[src/rtl/core_run_seq_pkg.sv]
// Shared state type and sizing helpers for the core run sequencer.
package core_run_seq_pkg;

    typedef enum logic [2:0] {
        ST_IDLE,
        ST_RESET,
        ST_RELEASE,
        ST_RUN,
        ST_DONE
    } seq_state_t;

    localparam int MAX_CORES = 16;

    // Width of the stagger counter; never narrower than one bit so the
    // unstaggered build still has a legal vector.
    function automatic int stagger_width(input int stagger, input int n_cores);
        int w;
        w = $clog2(stagger * (n_cores - 1) + 1);
        return (w < 1) ? 1 : w;
    endfunction

endpackage

[src/rtl/core_run_seq_wdog.sv]
// Per-core heartbeat watchdog: counts silent cycles while active and sets a
// sticky flag when the count reaches WDOG_CYCLES.
module core_run_seq_wdog #(
    parameter int CNT_WIDTH   = 16,
    parameter int WDOG_CYCLES = 256
) (
    input  logic clk,
    input  logic rst,
    input  logic clear,
    input  logic active,
    input  logic heartbeat,
    output logic timeout
);

    localparam logic [CNT_WIDTH-1:0] LIMIT = CNT_WIDTH'(WDOG_CYCLES);

    logic [CNT_WIDTH-1:0] cnt_q;
    logic [CNT_WIDTH-1:0] cnt_inc;

    assign cnt_inc = cnt_q + 1'b1;

    always_ff @(posedge clk) begin
        if (rst || clear) begin
            cnt_q   <= '0;
            timeout <= 1'b0;
        end else if (active && !timeout) begin
            if (heartbeat) begin
                cnt_q <= '0;
            end else begin
                cnt_q <= cnt_inc;
                if (cnt_inc == LIMIT) timeout <= 1'b1;
            end
        end
    end

endmodule

[src/rtl/core_run_sequencer.sv]
// Reset-and-run controller for up to 16 cores: held reset, staggered release,
// bounded run. Define CORE_RUN_SEQ_WATCHDOG_EN to add per-core heartbeat watchdogs.
//
// state   | meaning
// IDLE    | cores held in reset, waiting for i_start
// RESET   | cores held while the hold counter runs to RST_CYCLES
// RELEASE | cores released one by one, STAGGER cycles apart
// RUN     | all cores released, run counter advancing
// DONE    | run complete or watchdog tripped; waits for i_start
module core_run_sequencer
    import core_run_seq_pkg::*;
#(
    parameter int N_CORES        = 1,
    parameter int CNT_WIDTH      = 16,
    parameter int RST_CYCLES     = 5,
    parameter int STAGGER        = 0,
    parameter int RUN_CYCLES     = 69,
    parameter int AUTO_START     = 1,
    parameter int FREEZE_ON_DONE = 1,
    parameter int WDOG_CYCLES    = 256
) (
    input  logic                 i_clk,
    input  logic                 i_rst,
    input  logic                 i_start,
    input  logic [N_CORES-1:0]   i_heartbeat,
    output logic [N_CORES-1:0]   o_core_rst,
    output logic                 o_running,
    output logic                 o_done,
    output logic [CNT_WIDTH-1:0] o_cycle_count,
    output logic [N_CORES-1:0]   o_timeout
);

    localparam int SW = stagger_width(STAGGER, N_CORES);
    localparam bit STAGGERED = (N_CORES > 1) && (STAGGER > 0);
    localparam logic [CNT_WIDTH-1:0] RST_LIMIT = CNT_WIDTH'(RST_CYCLES);
    localparam logic [CNT_WIDTH-1:0] RUN_LIMIT = CNT_WIDTH'(RUN_CYCLES);
    localparam logic [SW-1:0]        STAG_LAST = SW'(STAGGER * (N_CORES - 1));

    seq_state_t           state_q, state_d;
    logic [CNT_WIDTH-1:0] hold_q, hold_d;
    logic [CNT_WIDTH-1:0] count_q, count_d;
    logic [SW-1:0]        stag_q, stag_d;
    logic [N_CORES-1:0]   core_rst_q, core_rst_d;
    logic                 running_q, running_d;
    logic                 done_q, done_d;
    logic                 restart, go_done;
    logic [N_CORES-1:0]   timeout;
    logic                 wdog_trip;

    assign wdog_trip = |timeout;

    always_comb begin
        state_d    = state_q;
        hold_d     = hold_q;
        count_d    = count_q;
        stag_d     = stag_q;
        core_rst_d = core_rst_q;
        running_d  = running_q;
        done_d     = done_q;
        restart    = 1'b0;
        go_done    = 1'b0;

        unique case (state_q)
            ST_IDLE: restart = i_start;
            ST_RESET: begin
                if (hold_q == RST_LIMIT) begin
                    core_rst_d[0] = 1'b0;
                    stag_d        = '0;
                    if (STAGGERED) begin
                        state_d = ST_RELEASE;
                    end else begin
                        core_rst_d = '0;
                        state_d    = ST_RUN;
                        running_d  = 1'b1;
                    end
                end else begin
                    hold_d = hold_q + 1'b1;
                end
            end
            ST_RELEASE: begin
                if (wdog_trip) begin
                    go_done = 1'b1;
                end else begin
                    stag_d = stag_q + 1'b1;
                    for (int k = 1; k < N_CORES; k++) begin
                        if (stag_d == SW'(STAGGER * k)) core_rst_d[k] = 1'b0;
                    end
                    if (stag_d == STAG_LAST) begin
                        state_d   = ST_RUN;
                        running_d = 1'b1;
                    end
                end
            end
            ST_RUN: begin
                count_d = (&count_q) ? count_q : count_q + 1'b1;
                if (wdog_trip || (RUN_CYCLES != 0 && count_d == RUN_LIMIT)) go_done = 1'b1;
            end
            ST_DONE: restart = i_start;
            default: ;
        endcase

        if (go_done) begin
            state_d   = ST_DONE;
            done_d    = 1'b1;
            running_d = 1'b0;
            if (FREEZE_ON_DONE != 0) core_rst_d = '1;
        end

        // Restart begins as the first counted hold cycle, matching release
        // timing after i_rst.
        if (restart) begin
            state_d    = ST_RESET;
            hold_d     = CNT_WIDTH'(1);
            count_d    = '0;
            stag_d     = '0;
            core_rst_d = '1;
            running_d  = 1'b0;
            done_d     = 1'b0;
        end
    end

    always_ff @(posedge i_clk) begin
        if (i_rst) begin
            state_q    <= (AUTO_START != 0) ? ST_RESET : ST_IDLE;
            hold_q     <= '0;
            count_q    <= '0;
            stag_q     <= '0;
            core_rst_q <= '1;
            running_q  <= 1'b0;
            done_q     <= 1'b0;
        end else begin
            state_q    <= state_d;
            hold_q     <= hold_d;
            count_q    <= count_d;
            stag_q     <= stag_d;
            core_rst_q <= core_rst_d;
            running_q  <= running_d;
            done_q     <= done_d;
        end
    end

`ifdef CORE_RUN_SEQ_WATCHDOG_EN
    logic wdog_window;
    assign wdog_window = (state_q == ST_RELEASE) || (state_q == ST_RUN);

    for (genvar k = 0; k < N_CORES; k++) begin : g_wdog
        core_run_seq_wdog #(
            .CNT_WIDTH  (CNT_WIDTH),
            .WDOG_CYCLES(WDOG_CYCLES)
        ) u_wdog (
            .clk      (i_clk),
            .rst      (i_rst),
            .clear    (restart),
            .active   (wdog_window && !core_rst_q[k]),
            .heartbeat(i_heartbeat[k]),
            .timeout  (timeout[k])
        );
    end
`else
    logic unused_wdog_cfg;
    assign unused_wdog_cfg = (^i_heartbeat) ^ (WDOG_CYCLES != 0);
    assign timeout = '0;
`endif

    assign o_core_rst    = core_rst_q;
    assign o_running     = running_q;
    assign o_done        = done_q;
    assign o_cycle_count = count_q;
    assign o_timeout     = timeout;

endmodule

[config.mk]
export PLATFORM = ihp-sg13g2
export DESIGN_NAME = core_run_sequencer
export DESIGN_NICKNAME = d
export VERILOG_FILES = /design/src/rtl/core_run_seq_pkg.sv /design/src/rtl/core_run_seq_wdog.sv /design/src/rtl/core_run_sequencer.sv
export SDC_FILE = /design/constraint.sdc
export NUM_CORES = 1
export LEC_CHECK = 0
export BUFFER_PORTS_ARGS = -buffer_cell sg13g2_buf_2
export CELL_PAD_IN_SITES_DETAIL_PLACEMENT = 2
export CELL_PAD_IN_SITES_GLOBAL_PLACEMENT = 2
export CORE_MARGIN = 17
export CORE_UTILIZATION = 39
export CTS_CLUSTER_SIZE = 7
export DETAILED_ROUTE_END_ITERATION = 7
export PLACE_DENSITY = 0.84
export REMOVE_ABC_BUFFERS = 1
export SYNTH_ARGS = -nofsm -noshare
export SYNTH_HDL_FRONTEND = slang
export SYNTH_SLANG_ARGS = --single-unit
[constraint.sdc]
create_clock -name i_clk -period 1.7 [get_ports i_clk]
set_input_delay 0.255 -clock i_clk [delete_from_list [all_inputs] [get_ports i_clk]]
set_output_delay 0.255 -clock i_clk [all_outputs]
set_load 0.1 [all_outputs]
[ihp-sg13g2_excerpts/config.mk]
# Some lines of ihp-sg13g2/config.mk
# A value set with ?= is a default, which the design's own settings replace.
export DONT_USE_CELLS += \
sg13g2_lgcp_1 \
sg13g2_sighold \
sg13g2_slgcp_1 \
sg13g2_dfrbp_2
export IO_PLACER_V ?= Metal2
export IO_PLACER_H ?= Metal3
export CORE_MARGIN ?= 17.5
export PLACE_DENSITY ?= 0.65
export MIN_ROUTING_LAYER    ?= Metal2
export MAX_ROUTING_LAYER    ?= Metal5
[ihp-sg13g2_excerpts/tech.lef]
# Some lines of ihp-sg13g2/lef/sg13g2_tech.lef
LAYER Metal2
  TYPE ROUTING ;
  DIRECTION VERTICAL ;
  PITCH 0.48 ;
  WIDTH 0.20 ;
END Metal2
LAYER Metal3
  TYPE ROUTING ;
  DIRECTION HORIZONTAL ;
  PITCH 0.42 ;
  WIDTH 0.20 ;
END Metal3
LAYER Metal4
  TYPE ROUTING ;
  DIRECTION VERTICAL ;
  PITCH 0.48 ;
  WIDTH 0.20 ;
END Metal4
LAYER Metal5
  TYPE ROUTING ;
  DIRECTION HORIZONTAL ;
  PITCH 0.42 ;
  WIDTH 0.20 ;
END Metal5
# Some lines of ihp-sg13g2/lef/sg13g2_stdcell.lef
SITE CoreSite
  CLASS CORE ;
  SIZE 0.48 BY 3.78 ;
END CoreSite
[ihp-sg13g2_excerpts/setRC.tcl]
# Some lines of ihp-sg13g2/setRC.tcl
# kohm/um and pF/um, for estimates until the routed wires are extracted.
set_layer_rc -layer Metal2 -resistance 2.53519E-03 -capacitance 1.69121E-04
set_layer_rc -layer Metal3 -resistance 1.54329E-03 -capacitance 1.82832E-04
set_layer_rc -layer Metal4 -resistance 6.31424E-04 -capacitance 1.66454E-04
set_layer_rc -layer Metal5 -resistance 6.84051E-04 -capacitance 8.57431E-05
set_wire_rc -signal -resistance 2.07259E-03 -capacitance 1.73072E-04
set_wire_rc -clock -resistance 2.48603E-03 -capacitance 1.44812E-04
[ihp-sg13g2_excerpts/cells.lib]
/* Parts of the Liberty data used for synthesis and timing (excerpt, values as in the source). It
   holds, for a selection of cell families, the type with the most total area after synthesis of run
   1. Some cells of the worst setup path after synthesis of run 1 are included. Some of that path's
   arcs have their delay table, in full. Other cells, attributes and tables are omitted. */
/* ihp-sg13g2/lib/sg13g2_stdcell_typ_1p20V_25C.lib */
library (sg13g2_stdcell_typ_1p20V_25C) {
  delay_model : table_lookup;
  capacitive_load_unit (1,pf);
  leakage_power_unit : "1pW";
  time_unit : "1ns";
  voltage_unit : "1V";
  nom_temperature : 25;
  nom_voltage : 1.2;
  operating_conditions (sg13g2_stdcell_typ_1p20V_25C) {
    process : 1;
    temperature : 25;
    voltage : 1.2;
  }
  lu_table_template (TIMING_DELAY_7x7ds1) {
    variable_1 : input_net_transition;
    variable_2 : total_output_net_capacitance;
  }
  cell (sg13g2_a21oi_1) {
    area : 9.072;
    cell_leakage_power : 114.477;
    pin (Y) {
      direction : "output";
      function : "!((A1*A2)+B1)";
    }
    pin (A1) {
      direction : "input";
      capacitance : 0.00301392;
      rise_capacitance : 0.00298592;
      fall_capacitance : 0.00304192;
    }
    pin (A2) {
      direction : "input";
      capacitance : 0.00304949;
      rise_capacitance : 0.00309582;
      fall_capacitance : 0.00300316;
    }
    pin (B1) {
      direction : "input";
      capacitance : 0.00287829;
      rise_capacitance : 0.0029488;
      fall_capacitance : 0.00280779;
    }
  }
  cell (sg13g2_dfrbpq_1) {
    area : 48.9888;
    cell_leakage_power : 510.516;
    pin (Q) {
      direction : "output";
      function : "IQ";
      timing () {
        related_pin : "CLK";
        timing_sense : non_unate;
        timing_type : rising_edge;
        cell_rise (TIMING_DELAY_7x7ds1) {
          index_1 ("0.0186, 0.0966, 0.174, 0.3294, 0.6408, 1.263, 2.5074");
          index_2 ("0.001, 0.0234, 0.039, 0.0648, 0.108, 0.18, 0.3");
          values ( \
            "0.156312, 0.221556, 0.264872, 0.336742, 0.456284, 0.655461, 0.98727", \
            "0.193883, 0.259702, 0.303134, 0.374646, 0.494267, 0.693571, 1.02603", \
            "0.219552, 0.28525, 0.328671, 0.400172, 0.519756, 0.718981, 1.05283", \
            "0.258003, 0.323679, 0.367198, 0.438686, 0.558207, 0.75734, 1.0894", \
            "0.313349, 0.378983, 0.422406, 0.494019, 0.613563, 0.812697, 1.14462", \
            "0.389671, 0.455303, 0.498808, 0.570266, 0.689911, 0.889149, 1.22102", \
            "0.492522, 0.55849, 0.601935, 0.673454, 0.793027, 0.992345, 1.32417" \
          );
        }
      }
    }
    pin (CLK) {
      direction : "input";
      capacitance : 0.00276968;
      rise_capacitance : 0.00296935;
      fall_capacitance : 0.00253673;
    }
    pin (D) {
      direction : "input";
      capacitance : 0.00141962;
      rise_capacitance : 0.00140953;
      fall_capacitance : 0.00142972;
    }
    pin (RESET_B) {
      direction : "input";
      capacitance : 0.00508666;
      rise_capacitance : 0.00509659;
      fall_capacitance : 0.00507838;
    }
    ff (IQ,IQN) {
      clear : "RESET_B'";
      clocked_on : "CLK";
      next_state : "D";
    }
  }
  cell (sg13g2_nand4_1) {
    area : 10.8864;
    pin (Y) {
      direction : "output";
      function : "!(A*B*C*D)";
      timing () {
        related_pin : "D";
        timing_sense : negative_unate;
        timing_type : combinational;
        cell_fall (TIMING_DELAY_7x7ds1) {
          index_1 ("0.0186, 0.0966, 0.174, 0.3294, 0.6408, 1.263, 2.5074");
          index_2 ("0.001, 0.0234, 0.039, 0.0648, 0.108, 0.18, 0.3");
          values ( \
            "0.0829563, 0.26089, 0.383439, 0.585524, 0.924268, 1.4886, 2.429", \
            "0.108794, 0.289985, 0.412895, 0.615797, 0.954387, 1.51909, 2.45905", \
            "0.1265, 0.313436, 0.436884, 0.639755, 0.978807, 1.54337, 2.48389", \
            "0.15249, 0.354015, 0.480567, 0.684932, 1.02435, 1.58912, 2.53059", \
            "0.187634, 0.422377, 0.557601, 0.77073, 1.11463, 1.68012, 2.62139", \
            "0.228723, 0.531543, 0.685669, 0.918641, 1.28188, 1.86062, 2.80524", \
            "0.284925, 0.693449, 0.885356, 1.15815, 1.56272, 2.18255, 3.1595" \
          );
        }
      }
    }
    pin (A) {
      direction : "input";
      capacitance : 0.00287103;
      rise_capacitance : 0.00290247;
      fall_capacitance : 0.00283958;
    }
    pin (B) {
      direction : "input";
      capacitance : 0.00301034;
      rise_capacitance : 0.00310698;
      fall_capacitance : 0.00291369;
    }
    pin (C) {
      direction : "input";
      capacitance : 0.00302907;
      rise_capacitance : 0.00313842;
      fall_capacitance : 0.00291972;
    }
    pin (D) {
      direction : "input";
      capacitance : 0.00299934;
      rise_capacitance : 0.00312127;
      fall_capacitance : 0.00287742;
    }
  }
  cell (sg13g2_nor2_1) {
    area : 7.2576;
    cell_leakage_power : 82.9235;
    pin (Y) {
      direction : "output";
      function : "!(A+B)";
    }
    pin (A) {
      direction : "input";
      capacitance : 0.00304068;
      rise_capacitance : 0.00301218;
      fall_capacitance : 0.00306918;
    }
    pin (B) {
      direction : "input";
      capacitance : 0.00291906;
      rise_capacitance : 0.00299277;
      fall_capacitance : 0.00284534;
    }
  }
  cell (sg13g2_nor4_2) {
    area : 21.7728;
    pin (Y) {
      direction : "output";
      function : "!(A+B+C+D)";
      timing () {
        related_pin : "B";
        timing_sense : negative_unate;
        timing_type : combinational;
        cell_rise (TIMING_DELAY_7x7ds1) {
          index_1 ("0.0186, 0.0966, 0.174, 0.3294, 0.6408, 1.263, 2.5074");
          index_2 ("0.001, 0.0468, 0.078, 0.1296, 0.216, 0.36, 0.6");
          values ( \
            "0.106402, 0.381209, 0.565723, 0.870422, 1.38039, 2.23012, 3.64633", \
            "0.131772, 0.407908, 0.592791, 0.898184, 1.40872, 2.25888, 3.6756", \
            "0.148284, 0.429142, 0.614416, 0.91995, 1.43094, 2.28123, 3.69725", \
            "0.171035, 0.469407, 0.655678, 0.961455, 1.47611, 2.32276, 3.73989", \
            "0.198486, 0.541047, 0.735455, 1.04524, 1.55715, 2.40812, 3.82583", \
            "0.229612, 0.652975, 0.869757, 1.19948, 1.724, 2.5772, 3.99471", \
            "0.283305, 0.82364, 1.08197, 1.45514, 2.02385, 2.90841, 4.33699" \
          );
        }
      }
    }
    pin (A) {
      direction : "input";
      capacitance : 0.00575888;
      rise_capacitance : 0.00569235;
      fall_capacitance : 0.0058254;
    }
    pin (B) {
      direction : "input";
      capacitance : 0.00571716;
      rise_capacitance : 0.00569981;
      fall_capacitance : 0.0057345;
    }
    pin (C) {
      direction : "input";
      capacitance : 0.00567206;
      rise_capacitance : 0.00570015;
      fall_capacitance : 0.00564397;
    }
    pin (D) {
      direction : "input";
      capacitance : 0.00553397;
      rise_capacitance : 0.00571868;
      fall_capacitance : 0.00534926;
    }
  }
}
## After elaboration in Yosys (flattened, before gate mapping)

Cells that the tools add are included.

- Logic and storage cells: 54
- Input port bits: 4
- Register bits after elaboration: 39
- Output and inout port bits: 20

- Bitwise operators: 1
- Muxes and demuxes: 16
- Reductions and logical operators: 14
- Add/sub/neg operators: 3
- Equal/unequal tests: 11

Operator list:

| kind | count |
|---|---|
| $add 16x1->16 const B | 2 |
| $eq 16x3->1 const B | 1 |
| $eq 16x7->1 const B | 1 |
| $mux 16 | 1 |
| $reduce_and 16->1 | 1 |
| $mux 1 | 9 |
| $mux 3 | 3 |
| $reduce_and 2->1 | 4 |
| $eq 3x2->1 const B | 2 |
| $ne 2x2->1 const B | 3 |
| $ne 3x3->1 const B | 2 |
| $pmux 3 s2 | 1 |
| $reduce_and 3->1 | 2 |
| $pmux 1 s2 | 2 |
| $reduce_bool 2->1 | 2 |
| $reduce_or 2->1 | 2 |
| $eq 3x1->1 const B | 1 |
| $eq 3x3->1 const B | 1 |
| $logic_not 3->1 | 1 |
| $reduce_bool 3->1 | 1 |
| $reduce_or 3->1 | 1 |
| $add 1x1->1 const B | 1 |
| $not 1->1 | 1 |

## Logic depth before layout (Yosys ltp)

Gate-level depths: netlist of run 1.

- Word-level depth: 7
- Mapped depth: 6
- Mapped depth without buffers: 5

## Worst setup path before layout of run 1

Ideal clock, no wire load.

- Path kind: register to register
- Start: register count_q[4], in the netlist o_cycle_count[4]
- End: register state_q[0]
- Data arrival time: 1.568 ns
- Clock period less this slack: 1.687 ns
- Slack: 0.013 ns
- Data required time: 1.580 ns
- Path buffers: 0
- Library setup time: 0.120 ns
- Cell stages (with the launch flop): 6
- Path through: dfrbpq_1 > nand4_1 > nor4_2 > a21o_1 > nand4_1 > a21o_1

- Word-level cells in the longest chain between the ends: 7
- Elaborated cells on any way between the ends: 11
- Classes of those cells: add/sub (1); eq/ne (3); mux (4); reduce/logical (3)

Ends and longest elaborated chain:

| item | line | text |
|---|---|---|
| start: declaration | core_run_sequencer.sv:41 | `logic [CNT_WIDTH-1:0] count_q, count_d;` |
| start signal: assignment | core_run_sequencer.sv:134 | `count_q <= count_d;` |
| $add 16x1->16 or $reduce_and 16->1 (tied branches) | core_run_sequencer.sv:95 | `count_d = (&count_q) ? count_q : count_q + 1'b1;` |
| $mux 16 (*) | core_run_sequencer.sv:95 |  |
| $eq 16x7->1 (*) | core_run_sequencer.sv:96 | `if (wdog_trip \|\| (RUN_CYCLES != 0 && count_d == RUN_LIMIT)) go_done = 1'b1;` |
| $mux 1 (*) | core_run_sequencer.sv:96 |  |
| $mux 1 (*) | -- |  |
| $ne 3x3->1 (no source line) or $reduce_bool 3->1 (tied branches) | -- |  |
| $reduce_and 3->1 (no source line) | -- |  |
| end signal: assignment | core_run_sequencer.sv:124 | `state_q <= (AUTO_START != 0) ? ST_RESET : ST_IDLE;` |
| end signal: assignment | core_run_sequencer.sv:132 | `state_q <= state_d;` |
| end: declaration | core_run_sequencer.sv:39 | `seq_state_t state_q, state_d;` |

Every way passes the cells marked *; elsewhere a longest branch is shown, timed or not.
A chain may end at the register's enable or synchronous reset.

## Worst setup path after layout of run 1

- Start: register count_q[0], in the netlist o_cycle_count[0]
- End: register state_q[0]

The elaborated chain is that of the path after synthesis.

## Cells and area after synthesis of run 1, for the excerpt's cell types

Cells by type:

| library cell | count | total area (um2) |
|---|---|---|
| dfrbpq_1 | 38 | 1861.6 |
| nor2_1 | 29 | 210.5 |
| a21oi_1 | 21 | 190.5 |
| nand4_1 | 10 | 108.9 |
| nor4_2 | 1 | 21.8 |
| types not in the excerpt (23) | 127 | 1270.1 |
| all cells | 226 | 3663.3 |

## Worst setup path after synthesis of run 1, arc by arc

Ideal clock, no wire load.

- Path kind: register to register
- Clock arrival at the launching flip-flop: 0.0000 ns

Arc by arc:

| library cell | timing arc | edges | slew at the input (ns) | fanout | output load (pF) | cell delay (ns) |
|---|---|---|---|---|---|---|
| dfrbpq_1 | CLK to Q | rise to rise | 0.0000 | 7 | 0.1178 | 0.4743 |
| nand4_1 | A to Y | rise to fall | 0.4817 | 5 | 0.0164 | 0.3280 |
| nor4_2 | B to Y | fall to rise | 0.2790 | 7 | 0.0215 | 0.2949 |
| a21o_1 | B1 to X | rise to rise | 0.2530 | 1 | 0.0031 | 0.1302 |
| nand4_1 | D to Y | rise to fall | 0.0365 | 5 | 0.0141 | 0.1935 |
| a21o_1 | A1 to X | fall to fall | 0.1929 | 1 | 0.0014 | 0.1468 |

- Data arrival time: 1.5677 ns
- Data required time: 1.5803 ns
- Slack: 0.0126 ns

==> impl_metrics.env, run 1 <==
export IMPL_power_density_nw_per_um2=394.3
export IMPL_gp_routability_congestion=0.4942
export IMPL_slew_headroom_pct=81.99
export IMPL_cp_max_fo=8
export IMPL_clk_pin_slew_ns=0.05
export IMPL_tightest_slew_ns=0.4517
export IMPL_fin_cells=297
export IMPL_multi_input_area_sq_um=1693
export IMPL_cts_root_buf="buf_4"
export IMPL_holdCritPathClass="in2reg"
export IMPL_critPathSlowestCell="nand4_1"
export IMPL_die_w_microns=130.9
export IMPL_worstPathRequired_ns=1.81
export IMPL_r2r_cells=5
export IMPL_cap_violations=0
export IMPL_dp_cells=286
export IMPL_clock_sinks=38
export IMPL_cp_cell_sequence="nand4_1, nor4_2, a21o_1, nand4_1, a21o_1"
export IMPL_core_area_sq_um=9117
export IMPL_ys_warn_count=1
export IMPL_synth_seq_cells=38
export IMPL_skew_ns=0.007082
export IMPL_synth_largest_area_cell="dfrbpq_1"
export IMPL_synth_most_common_cell="dfrbpq_1"
export IMPL_die_height_microns=130.9
export IMPL_syn_instance_count=226
export IMPL_insertion_delay_ns=0.23
export IMPL_min_from="i_rst"
export IMPL_synth_ff_type="dfrbpq_1"
export IMPL_slew_violations=0
export IMPL_taps=0
export IMPL_max_freq_ghz=0.6538
export IMPL_cts_hold_buf=0
export IMPL_swShare_pct=15.65
export IMPL_area_growth_pct=16.79
export IMPL_diodes=0
export IMPL_pwr_share_seq_pct=72.3
export IMPL_tns_ns=0
export IMPL_fin_crit_ns=1.530
export IMPL_power_switching_w=0.0002640
export IMPL_netlist_area_sq_um=3663
export IMPL_hold_viol_final=0
export IMPL_yosysUniqueCellTypes=28
export IMPL_postCtsSetupRepairBufs=0
export IMPL_grt_max_degree=9
export IMPL_portBuffers=21
export IMPL_drt_wl_total_mm=7.299
export IMPL_viasPerCell=5.754
export IMPL_post_cts_resized=0
export IMPL_vias=1709
export IMPL_leakagePower_nw=305.8
export IMPL_rows=25
export IMPL_cts_buffers=9
export IMPL_max_vdd_ir_drop_v=0.003529
export IMPL_synth_top_cell_area_share_pct=50.82
export IMPL_nets=301
export IMPL_grt_pass1_vias=1907
export IMPL_htreeDepth=3
export IMPL_finalCritPeriodShare_pct=89.97
export IMPL_grt_pass1_wl_mm=12.28
export IMPL_path_class="reg2reg"
export IMPL_firstDrtPassIters=4
export IMPL_cpPeakStageDelay_ns=0.30
export IMPL_start_util_pct=40.18
export IMPL_rsz0062_at_grt="no"
export IMPL_clkPwrFrac_pct=24.2
export IMPL_die_area_sq_um=17140
export IMPL_crit_path_end_kind="register"
export IMPL_io_pins=24
export IMPL_cts_tree="done"
export IMPL_grt_overflow=0
export IMPL_timing_rr_start="o_cycle_count[0]"
export IMPL_combPwrFrac_pct=3.5
export IMPL_rrSetupSlack_ns=0.17
export IMPL_drt_wirelength_per_cell_microns=24.58
export IMPL_register_area_sq_um=1862
export IMPL_drive_above_1_share_pct=11.11
export IMPL_status="complete, no violations"
export IMPL_start_kind="register"
export IMPL_timing_rr_end="state_q[0]"
export IMPL_grt_usage_pct=6.232
export IMPL_hold_depth=2
export IMPL_drcViolationCount=0
export IMPL_synth_common_cells="dfrbpq_1 (38), nor2_1 (29), a21oi_1 (21)"
export IMPL_clock_path_buffers=2
export IMPL_avgSynthCellArea_sq_um=16.21
export IMPL_synth_area_top_cells="dfrbpq_1 (51%), nor2_1 (5.7%), a21oi_1 (5.2%)"
export IMPL_antenna_found_initial=0
export IMPL_critPathLaunch="o_cycle_count[0]"
export IMPL_ant_nets=0
export IMPL_p_int_w=0.001423
export IMPL_holdPathEnd="hold_q[0]"
export IMPL_drv_fanout=0
export IMPL_setup_viol=0
export IMPL_ys_seq_area_share_pct=50.82
export IMPL_nFillCells=626
export IMPL_dp_hpwl_mm=5.516
export IMPL_worst_ep_arrival_time_ns=1.64
export IMPL_drtIter0Drc=133
[final cells by class]
cell class | instances | share of cell area (%)
sequential | 38 | 43.51
multi-input combinational | 171 | 39.57
tie | 39 | 6.616
timing repair buffer | 30 | 5.980
clock buffer | 9 | 3.053
inverter | 8 | 1.018
clock inverter | 2 | 0.2545
[stage by stage]
| stage | total power, W | hold slack, ns | area [sq um] | setup WS (ns) | utilization (%) |
|---|---|---|---|---|---|
| 2_1_floorplan | 0.001274 | 0.2832 | 3881 | -0.08982 | - |
| 4_1_cts | 0.001703 | 0.1536 | 4278 | 0.1651 | 46.93 |
| 3_5_place_dp | 0.001292 | 0.2907 | 4137 | 0.2224 | 45.37 |
| 5_1_grt | 0.001744 | 0.1458 | 4278 | 0.02678 | 46.93 |
| 3_3_place_gp | 0.001290 | 0.2777 | 4137 | 0.2587 | 45.37 |
| 6_report | 0.001687 | 0.1627 | 4278 | 0.1704 | 46.93 |
[cell families after synthesis]
logic type | Yosys count | synth area share [%]
simple gates | 127 | 32.44
flops | 38 | 50.82
compound gates | 29 | 7.479
other cells | 2 | 0.3962
buf+inv | 15 | 2.576
xor+xnor | 12 | 4.755
mux | 3 | 1.535
[routing by layer]
layer   share of wire [%]  track usage [%]  vias to the layer above  wire (microns)
Metal5                  0                0                        -               0
Metal4               0.60                0                        0              44
Metal2                 57            16.80                      771            4136
Metal3                 43            9.137                       10            3118
Metal1                  -                -                      928               -
[how the worst max path moves through the flow]
stage	depth (start not counted)	to
after floorplan	5	state_q[0]
after global routing	5	state_q[0]
after global placement	5	state_q[0]
after detailed placement	5	state_q[0]
final	5	state_q[0]
after CTS	5	state_q[0]
[power groups by stage]
stage	clock (W)	combinational [W]	sequential, W
after floorplan	0	0.0000352	0.00124
after global placement	0	0.0000554	0.00123
after detailed placement	0	0.0000568	0.00124
after CTS	0.000426	0.0000572	0.00122
after global routing	0.000458	0.0000664	0.00122
final	0.000409	0.0000584	0.00122
[cell usage in the layout, fill, tap and decap left out, drive strengths merged]
cell    synthesis  final
a21o            3      3
tielo           1      1
nor2b           2      2
a21oi          21     21
xnor2           5      5
or2             5      5
o21ai           5      5
nor2           29     29
and2           11     11
xor2            7      7
nor3           16     16
tiehi           1     38
and4            4      4
nor4            9      9
nand2b          6      6
or4             2      2
nand3          14     14
inv             8     10
dfrbpq         38     38
nand2          11     11
and3            5      5
nand3b          3      3
mux2            3      3
nand4          10     10
buf             7     39
[worst max-delay path: cells and delay by family (launching register included)]
kind	cells	cell delay [ns]
and+or+nand+nor	3	0.84
AOI/OAI and AO/OA	2	0.30
DFF	1	0.27
[state kept, by name (all words and copies together), names as in the netlist]
signal and cells:
o_running 1, hold_q 16, o_done 1, o_cycle_count 16, o_core_rst 1, state_q 2, stag_q 1
No activity file was read; power rests on OpenSTA's default activity.
==> run 2: changes to the inputs <==
--- a/config.mk
+++ b/config.mk
@@ -8,6 +8,7 @@
 export BUFFER_PORTS_ARGS = -buffer_cell sg13g2_buf_2
 export CELL_PAD_IN_SITES_DETAIL_PLACEMENT = 2
 export CELL_PAD_IN_SITES_GLOBAL_PLACEMENT = 2
+export CORE_ASPECT_RATIO = 0.9
 export CORE_MARGIN = 17
 export CORE_UTILIZATION = 39
 export CTS_CLUSTER_SIZE = 7
==> impl_metrics.env, run 2 (synthesis gave the netlist of run 1 again) <==
export IMPL_antenna_found_initial=0
export IMPL_cts_root_buf="buf_4"
export IMPL_drt_wl_total_mm=7.161
export IMPL_worst_ep_arrival_time_ns=1.62
export IMPL_drive_above_1_share_pct=11.37
export IMPL_tightest_slew_ns=0.3898
export IMPL_clk_pin_slew_ns=0.04
export IMPL_critPathSlowestCell="nand4_1"
export IMPL_ant_nets=0
export IMPL_cts_tree="done"
export IMPL_rsz0062_at_grt="no"
export IMPL_fin_crit_ns=1.506
export IMPL_post_cts_resized=0
export IMPL_cts_hold_buf=0
export IMPL_clock_path_buffers=2
export IMPL_area_growth_pct=17.24
export IMPL_path_class="reg2reg"
export IMPL_grt_overflow=0
export IMPL_gp_routability_congestion=0.4668
export IMPL_fin_hold_ws_ns=0.1715
export IMPL_dp_cells=288
export IMPL_grt_pass1_vias=1903
export IMPL_cpPeakStageDelay_ns=0.31
export IMPL_skew_ns=0.006498
export IMPL_hold_viol_final=0
export IMPL_viasPerCell=5.659
export IMPL_cts_buffers=9
export IMPL_io_pins=24
export IMPL_final_cell_mix="dfrbpq_1 (38), tiehi (38), nor2_1 (29)"
export IMPL_firstDrtPassIters=4
export IMPL_cap_violations=0
export IMPL_core_area_sq_um=8847
export IMPL_nets=303
export IMPL_holdCritPathClass="in2reg"
export IMPL_cp_cell_sequence="nand4_1, nor4_2, a21o_1, nand4_1, a21o_1"
export IMPL_grt_max_degree=9
export IMPL_slew_headroom_pct=84.45
export IMPL_wl_metal2_mm=3.985
export IMPL_drtIter0Drc=66
export IMPL_fin_area_sq_um=4295
export IMPL_placed_area_sq_um=4153
export IMPL_grt_usage_pct=6.154
export IMPL_postCtsSetupRepairBufs=0
export IMPL_die_height_microns=125.9
export IMPL_vias=1692
export IMPL_metal3_length_mm=3.156
export IMPL_drcViolationCount=0
export IMPL_status="complete, no violations"
export IMPL_cp_max_fo=7
export IMPL_wl_metal4_microns=19
export IMPL_nFillCells=591
export IMPL_leakagePower_nw=287.9
export IMPL_rows=23
export IMPL_die_area_sq_um=17150
export IMPL_crit_path_end_kind="register"
export IMPL_start_util_pct=41.41
export IMPL_max_vdd_ir_drop_v=0.002611
export IMPL_slew_violations=0
export IMPL_max_freq_ghz=0.6642
export IMPL_final_setup_worst_slack_ns=0.1944
export IMPL_drv_fanout=0
export IMPL_htreeDepth=3
export IMPL_power_total_w=0.001691
export IMPL_finalCritPeriodShare_pct=88.56
export IMPL_fin_cells=299
export IMPL_pre_cts_slack_ns=0.1981
export IMPL_clock_sinks=38
export IMPL_grt_pass1_wl_mm=11.64
export IMPL_worstPathRequired_ns=1.82
export IMPL_insertion_delay_ns=0.23
export IMPL_die_w_microns=136.2
export IMPL_drt_wirelength_per_cell_microns=23.95
export IMPL_taps=0
export IMPL_start_kind="register"
export IMPL_setup_viol=0
export IMPL_dp_hpwl_mm=5.521
export IMPL_power_density_nw_per_um2=393.6
export IMPL_diodes=0
export IMPL_portBuffers=21
## run 2: cell count changes in the layout (fill, tap and decap cells not counted), sizes merged
cell | previous run | this run
buf | 39 | 41
## run 2: through the flow
step	TNS (ns)	utilization, %
CTS	0	48.54
global route	0	48.54
detailed placement	0	46.94
floorplan	-0.4456	-
finish	0	48.54
global placement	0	46.94
## run 2: worst paths after layout
path                    startpoint          to  slack [ns]  cells after the start
hold reg to reg             o_done      o_done        0.29                      2
setup reg to reg  o_cycle_count[4]  state_q[0]        0.19                      5
setup / recovery  o_cycle_count[4]  state_q[0]        0.19                      5
hold / removal               i_rst   hold_q[0]        0.17                      2
## run 2: worst max-delay path, delay by kind of cell (launching register included)
kind	cells	cell delay, ns
AND/OR/NAND/NOR	3	0.85
AO/OA/AOI/OAI	2	0.30
flip-flops	1	0.26
## run 2: per-layer routing
layer / vias up / GRT usage (%) / share of wire [%]
Metal1: 931 / - / -
Metal2: 753 / 15.54 / 56
Metal3: 8 / 9.667 / 44
Metal4: 0 / 0 / 0.27
Metal5: - / 0 / 0
## run 2: cell type report
class / instances / area [sq um] / share of cell area [%]
repair buffers: 32 / 272.2 / 6.337
clock buffers: 9 / 130.6 / 3.042
multi-input cells: 171 / 1693 / 39.42
clock inverters: 2 / 10.89 / 0.2535
flip-flops and latches: 38 / 1862 / 43.35
tie cells: 39 / 283.0 / 6.591
inverters: 8 / 43.55 / 1.014
## run 2: report_power, final
part	switching (W)	total, W	internal (W)
combinational	0.0000453	0.0000594	0.0000141
clock	0.000214	0.000412	0.000198
sequential	0.00000806	0.00122	0.00121
